### src/rtl/busca_instrucao_if.sv
// Fetch-stage bus: decode handshake (stall/desvio/alvo), the memory read
// data coming in, and the tagged instruction going out to decode.
// master = the fetch stage, slave = its surroundings (memory + decode).
interface busca_instrucao_if #(
    parameter int LARGURA_END   = 10,
    parameter int LARGURA_INSTR = 32
);
    logic                     stall;
    logic                     desvio;
    logic [LARGURA_END-1:0]   alvo;
    logic [LARGURA_INSTR-1:0] instrucao_mem;
    logic [LARGURA_END-1:0]   endereco;
    logic [LARGURA_INSTR-1:0] instrucao;
    logic [LARGURA_END-1:0]   pc_instrucao;
    logic [LARGURA_END-1:0]   pc_mais1;
    logic                     valida;
    logic                     parado;

    modport master (
        input  stall, desvio, alvo, instrucao_mem,
        output endereco, instrucao, pc_instrucao, pc_mais1, valida, parado
    );

    modport slave (
        output stall, desvio, alvo, instrucao_mem,
        input  endereco, instrucao, pc_instrucao, pc_mais1, valida, parado
    );
endinterface

### src/rtl/busca_instrucao.sv
// Instruction-fetch stage in front of a memory with a registered 1-cycle
// read. Owns the PC, tags each returned word with the address it came from
// and a valid bit, holds the output on stall and inserts one bubble on a
// branch redirect.
// Optional build macro PARADA_EN: halt fetching after a zero instruction
// word has been presented; only Rst leaves the halted state.
module busca_instrucao #(
    parameter int                     LARGURA_END   = 10,
    parameter int                     LARGURA_INSTR = 32,
    parameter logic [LARGURA_END-1:0] PC_INICIAL    = '0
) (
    input  logic                Clk,
    input  logic                Rst,
    busca_instrucao_if.master   bus
);

    // Address currently presented to the memory, and the address whose data
    // the memory is returning this cycle.
    logic [LARGURA_END-1:0]   pc;
    logic [LARGURA_END-1:0]   pc_ant;
    logic                     val_ant;

    // Copy of the outputs taken on a stall; the memory word read during the
    // stall is thrown away because the same address is re-presented.
    logic                     usa_buf;
    logic [LARGURA_INSTR-1:0] buf_instr;
    logic [LARGURA_END-1:0]   buf_pc;
    logic                     buf_val;

    logic [LARGURA_INSTR-1:0] instr_sel;
    logic [LARGURA_END-1:0]   pc_sel;
    logic                     val_sel;
    logic                     congela;

`ifdef PARADA_EN
    typedef enum logic {BUSCA, PARADO} estado_t;

    estado_t estado;
    estado_t prox_estado;

    // Halt FSM state register
    always_ff @(posedge Clk) begin
        if (Rst) estado <= BUSCA;
        else     estado <= prox_estado;
    end

    // Halt FSM next state: a zero word accepted by decode stops fetching
    always_comb begin
        // NOTE: every variable gets a default before any branch so that no
        // path leaves it unassigned; otherwise a latch would be inferred.
        prox_estado = estado;
        if (estado == BUSCA && bus.valida && bus.instrucao == '0 &&
            !bus.stall && !bus.desvio)
            prox_estado = PARADO;
    end

    // Halt FSM outputs: freeze the datapath and report the halt
    always_comb begin
        congela    = (estado == PARADO);
        bus.parado = congela;
    end
`else
    assign congela    = 1'b0;
    assign bus.parado = 1'b0;
`endif

    // PC, tag pipeline and stall buffer
    // NOTE: sequential state uses non-blocking assignments so every register
    // samples the pre-edge values; blocking ones would make the result depend
    // on statement order and diverge from the synthesized flops.
    always_ff @(posedge Clk) begin
        if (Rst) begin
            pc        <= PC_INICIAL;
            pc_ant    <= PC_INICIAL;
            val_ant   <= 1'b0;
            usa_buf   <= 1'b0;
            buf_instr <= '0;
            buf_pc    <= '0;
            buf_val   <= 1'b0;
        end else if (!congela) begin
            if (bus.desvio) begin
                // Redirect wins over stall; the current output counts as
                // consumed and the next cycle is a bubble.
                pc      <= bus.alvo;
                pc_ant  <= pc;
                val_ant <= 1'b0;
                usa_buf <= 1'b0;
            end else if (bus.stall) begin
                // Hold the address; park the current outputs in the buffer.
                val_ant   <= 1'b1;
                usa_buf   <= 1'b1;
                buf_instr <= instr_sel;
                buf_pc    <= pc_sel;
                buf_val   <= val_sel;
            end else begin
                pc      <= pc + 1'b1;
                pc_ant  <= pc;
                val_ant <= 1'b1;
                usa_buf <= 1'b0;
            end
        end
    end

    // Output source: stall buffer while a stall is being held, memory otherwise
    always_comb begin
        instr_sel = bus.instrucao_mem;
        pc_sel    = pc_ant;
        val_sel   = val_ant;
        if (usa_buf) begin
            instr_sel = buf_instr;
            pc_sel    = buf_pc;
            val_sel   = buf_val;
        end
    end

    assign bus.endereco     = pc;
    assign bus.instrucao    = instr_sel;
    assign bus.pc_instrucao = pc_sel;
    assign bus.pc_mais1     = pc_sel + 1'b1;
    assign bus.valida       = val_sel & ~congela;

endmodule

### src/flat_wrapper.sv
// flat-port wrapper written by rule: the top's interface ports become plain ports
module busca_instrucao_flat 
#(
    parameter int                     LARGURA_END   = 10,
    parameter int                     LARGURA_INSTR = 32,
    parameter logic [LARGURA_END-1:0] PC_INICIAL    = '0
)
  (Clk, Rst, bus_stall, bus_desvio, bus_alvo, bus_instrucao_mem, bus_endereco, bus_instrucao, bus_pc_instrucao, bus_pc_mais1, bus_valida, bus_parado);
  busca_instrucao_if #(.LARGURA_END(LARGURA_END), .LARGURA_INSTR(LARGURA_INSTR)) bus_i ();
  input  logic Clk;
  input  logic Rst;
  input wire logic [$bits(bus_i.stall)-1:0] bus_stall;
  input wire logic [$bits(bus_i.desvio)-1:0] bus_desvio;
  input wire logic [$bits(bus_i.alvo)-1:0] bus_alvo;
  input wire logic [$bits(bus_i.instrucao_mem)-1:0] bus_instrucao_mem;
  output wire logic [$bits(bus_i.endereco)-1:0] bus_endereco;
  output wire logic [$bits(bus_i.instrucao)-1:0] bus_instrucao;
  output wire logic [$bits(bus_i.pc_instrucao)-1:0] bus_pc_instrucao;
  output wire logic [$bits(bus_i.pc_mais1)-1:0] bus_pc_mais1;
  output wire logic [$bits(bus_i.valida)-1:0] bus_valida;
  output wire logic [$bits(bus_i.parado)-1:0] bus_parado;
  assign bus_i.stall = bus_stall;
  assign bus_i.desvio = bus_desvio;
  assign bus_i.alvo = bus_alvo;
  assign bus_i.instrucao_mem = bus_instrucao_mem;
  assign bus_endereco = bus_i.endereco;
  assign bus_instrucao = bus_i.instrucao;
  assign bus_pc_instrucao = bus_i.pc_instrucao;
  assign bus_pc_mais1 = bus_i.pc_mais1;
  assign bus_valida = bus_i.valida;
  assign bus_parado = bus_i.parado;
  busca_instrucao #(.LARGURA_END(LARGURA_END), .LARGURA_INSTR(LARGURA_INSTR), .PC_INICIAL(PC_INICIAL)) u_core (.Clk(Clk), .Rst(Rst), .bus(bus_i));
endmodule
### config.mk
export PLATFORM = asap7
export DESIGN_NAME = busca_instrucao_flat
export DESIGN_NICKNAME = d
export VERILOG_FILES = /design/src/rtl/busca_instrucao_if.sv /design/src/rtl/busca_instrucao.sv /design/src/flat_wrapper.sv
export SDC_FILE = /design/constraint.sdc
export NUM_CORES = 1
export LEC_CHECK = 0
export ABC_AREA = 1
export BUFFER_PORTS_ARGS = -buffer_cell BUFx4_ASAP7_75t_R
export CORE_MARGIN = 1.5
export CORE_UTILIZATION = 35
export CORNER = TC
export DETAILED_ROUTE_END_ITERATION = 7
export HOLD_SLACK_MARGIN = 10.0
export PLACE_DENSITY = 0.68
export SYNTH_ARGS = -nofsm -noshare
export SYNTH_HDL_FRONTEND = slang
export SYNTH_SLANG_ARGS = --single-unit
### constraint.sdc
# times in ps, capacitances in fF
create_clock -name Clk -period 730 [get_ports Clk]
set_input_delay 36.5 -clock Clk [delete_from_list [all_inputs] [get_ports Clk]]
set_output_delay 36.5 -clock Clk [all_outputs]
set_load 2 [all_outputs]
==> impl_metrics.yaml <==
status:
  outcome: "completed"
timing:
  finalCritPeriodShare: 0.6718
  fmax_ghz: 2.039
  rsz0062_at_grt: "false"
  maxSlewHeadroom: 0.3574
  finalMaxSlewViolations: 0
  finalWorstSetupSlack_ps: 239.6
  fin_tns_setup_ps: 0
  tightest_slew_ps: 205.6
  fin_crit_ps: 490.4
  fin_worst_skew_ps: 3.366
  setup_viol: 0
  hold_viol_final: 0
  fin_hold_ws_ps: 14.20
floorplanning:
  initial_core_util: 0.3579
  core_um2: 149.6
  rows: 45
  die_y_um: 15.37
  boundaryPins: 110
  die_x_um: 15.37
  dieArea_um2: 236.1
cts:
  numCtsBuffers: 9
  root_buffer: "BUFx4"
  clk_latency_ps: 62
  cts_tree: "done"
  htreeDepth: 3
  cts_sinks: 65
  clk_pin_slew_ps: 22
  clock_tree.buffer_depth: 2
  cts_setup_buffers: 0
power_and_ir_drop:
  leakagePower_nw: 57.88
  p_comb_frac: 0.245
  switchingPower_mw: 0.07681
  switching_share: 0.2866
  ir_drop_mv: 0.9797
  p_clk_frac: 0.308
  p_int_mw: 0.1911
  p_seq_frac: 0.447
  p_per_area_nw_per_um2: 4002
cells_and_area:
  syn_to_final_growth_pct: 25.08
  final_common_cell: "BUFx4"
  final_util: 0.4477
  drive_above_1_share: 0.4243
  insertedDiodeCount: 0
  design_area_um2: 66.97
  mostFrequentLayoutCells: "117 x BUFx4, 80 x NAND2x1, 64 x DFFHQNx1, 51 x AO21x1, 47 x NOR2x1"
  num-nets-final: 577
  n_fill_cell: 770
place:
  place_area_um2: 64.55
  hpwl_um: 847.9
  gp_congestion: 0.5512
  dp_worst_setup_slack_ps: 309.8
  portBuffers: 108
worst_setup_path:
  reg2reg_depth: 4
  rr_startpoint: "u_core.usa_buf$_SDFF_PP0_"
  path_class: "register to output pin"
  end_kind: "output pin"
  crit_path_cell_trace: "INVx3, NAND2x1, NAND2x2, NOR2x2, NAND2x2, NOR2x1, XOR2x2, BUFx4"
  crit_top_cell: "NAND2x2"
  required_ps: 694
  max_stage_delay_ps: 140
  cp_max_fo: 54
  critPathTopFamily: "flip-flops"
  path_buf_inv: 2
  cp-start-kind: "register"
  cp.arrival_ps: 454
  critPathSlowestCell: "DFFHQNx3"
  r2r_end: "u_core.buf_instr[13]$_SDFFE_PP0P_"
  r2r_slack_ps: 403
run:
  cap_violations: 0
route:
  wl_m2_um: 470
  drt_pass1_iterations: 2
  wl_per_cell_um: 1.834
  postRouteAntennaNets: 0
  routed_via_density: 6.294
  vias: 3934
  drt_iter0_drc: 74
  dr_wl_m4_um: 108
  drc: 0
  wl_m3_um: 490
  wirelength_mm: 1.146
global_route:
  grt_overflow: 0
  first_global_vias: 3664
  grt_pass1_wl_mm: 1.814
  grt_max_degree: 67
  grt_usage: 0.06039
worst_hold_path:
  min_from: "bus_desvio"
  hp-class: "primary input to register"
  holdPathStages: 2
  min_to: "u_core.val_ant$_SDFF_PP0_"
logic_synthesis:
  async_flop_share: 0
  syn_avg_cell_area_um2: 0.1242
  synthCells: 431
  synth-seq-cells: 65
  synth-main-ff-cell: "DFFHQNx1"
  ys_seq_area_frac: 0.3540
  ys_warn_count: 1
  synth_nets: 477
  synth_cell_type_count: 30
  syn_area_um2: 53.54
metrics by stage:
stage,power [mW],instances
after detailed placement,0.1893,602
final,0.2680,625
after global routing,0.2768,625
after CTS,0.2701,625
after global placement,0.1889,602
after floorplan,0.1673,431
worst max-delay path by stage:
stage	end	startpoint	cells after the start	slack (ps)
global route	bus_pc_mais1[9]	u_core.usa_buf$_SDFF_PP0_	9	219
floorplan	bus_pc_mais1[8]	u_core.usa_buf$_SDFF_PP0_	8	454
global placement	bus_pc_mais1[8]	u_core.usa_buf$_SDFF_PP0_	8	313
CTS	bus_pc_mais1[9]	u_core.usa_buf$_SDFF_PP0_	9	238
finish	bus_pc_mais1[6]	u_core.usa_buf$_SDFF_PP0_	8	240
detailed placement	bus_pc_mais1[9]	u_core.usa_buf$_SDFF_PP0_	9	310
logic make-up after synthesis:
family / Yosys count / synth area share
xor+xnor: 6 / 0.01797
simple gates: 146 / 0.2519
buf+inv: 66 / 0.08606
flops: 65 / 0.3540
compound gates: 147 / 0.2892
other cells: 1 / 0.0008170
registers in the layout, indices dropped and copies added (netlist names):
name,flops
u_core.buf_instr,32
u_core.buf_pc,10
u_core.pc_ant,10
u_core.bus.endereco,10
u_core.val_ant,1
u_core.buf_val,1
u_core.usa_buf,1
cell usage after synthesis (2+ instances only):
master / n / area share
BUFx2: 21 / 0.029
DFFHQNx1: 65 / 0.35
XOR2x2: 6 / 0.018
OAI21x1: 9 / 0.020
BUFx3: 2 / 0.0033
AND3x1: 2 / 0.0033
INVx2: 5 / 0.0054
BUFx6f: 4 / 0.011
NOR2x2: 3 / 0.0082
AOI211x1: 3 / 0.0098
AOI21x1: 16 / 0.035
OA211x2: 34 / 0.074
NOR2x1: 47 / 0.077
AND2x2: 2 / 0.0033
INVx1: 30 / 0.025
AO21x1: 51 / 0.083
NAND2x1: 80 / 0.13
NAND2x2: 7 / 0.019
BUFx12f: 2 / 0.0098
OA21x2: 32 / 0.061
final cells by class:
| class | instances | area [µm²] | area share |
|---|---|---|---|
| multi-input cells | 299 | 29.93 | 0.4470 |
| tie cells | 1 | 0.04374 | 0.0006532 |
| clock inverters | 3 | 0.2479 | 0.003701 |
| inverters | 36 | 1.677 | 0.02504 |
| clock buffers | 12 | 1.589 | 0.02373 |
| repair buffers | 119 | 11.87 | 0.1772 |
| flip-flops and latches | 65 | 18.98 | 0.2835 |
| well taps | 90 | 2.624 | 0.03919 |
power groups by stage:
| stage | clock [mW] | sequential, mW | combinational [mW] |
|---|---|---|---|
| finish | 0.0827 | 0.120 | 0.0656 |
| global route | 0.0873 | 0.120 | 0.0692 |
| CTS | 0.0840 | 0.120 | 0.0663 |
| detailed placement | 0 | 0.124 | 0.0654 |
| global placement | 0 | 0.124 | 0.0651 |
| floorplan | 0 | 0.122 | 0.0451 |
layer usage:
| layer | vias to the layer above | part of all wire | track usage |
|---|---|---|---|
| M2 | 2024 | 0.41 | 0.1383 |
| M5 | 0 | 0.067 | 0.02974 |
| M1 | 1621 | - | - |
| M4 | 69 | 0.094 | 0.02341 |
| M6 | 0 | 0 | 0 |
| M3 | 220 | 0.43 | 0.1059 |
| M7 | - | 0 | 0 |
repair_timing:
action / CTS / global route
gates resized for setup: 0 / 0
hold buffers: 8 / 0
endpoints found under the setup margin: 0 / 0
hold endpoints to repair: 10 / 0
No activity file was read; power rests on OpenSTA's default activity.
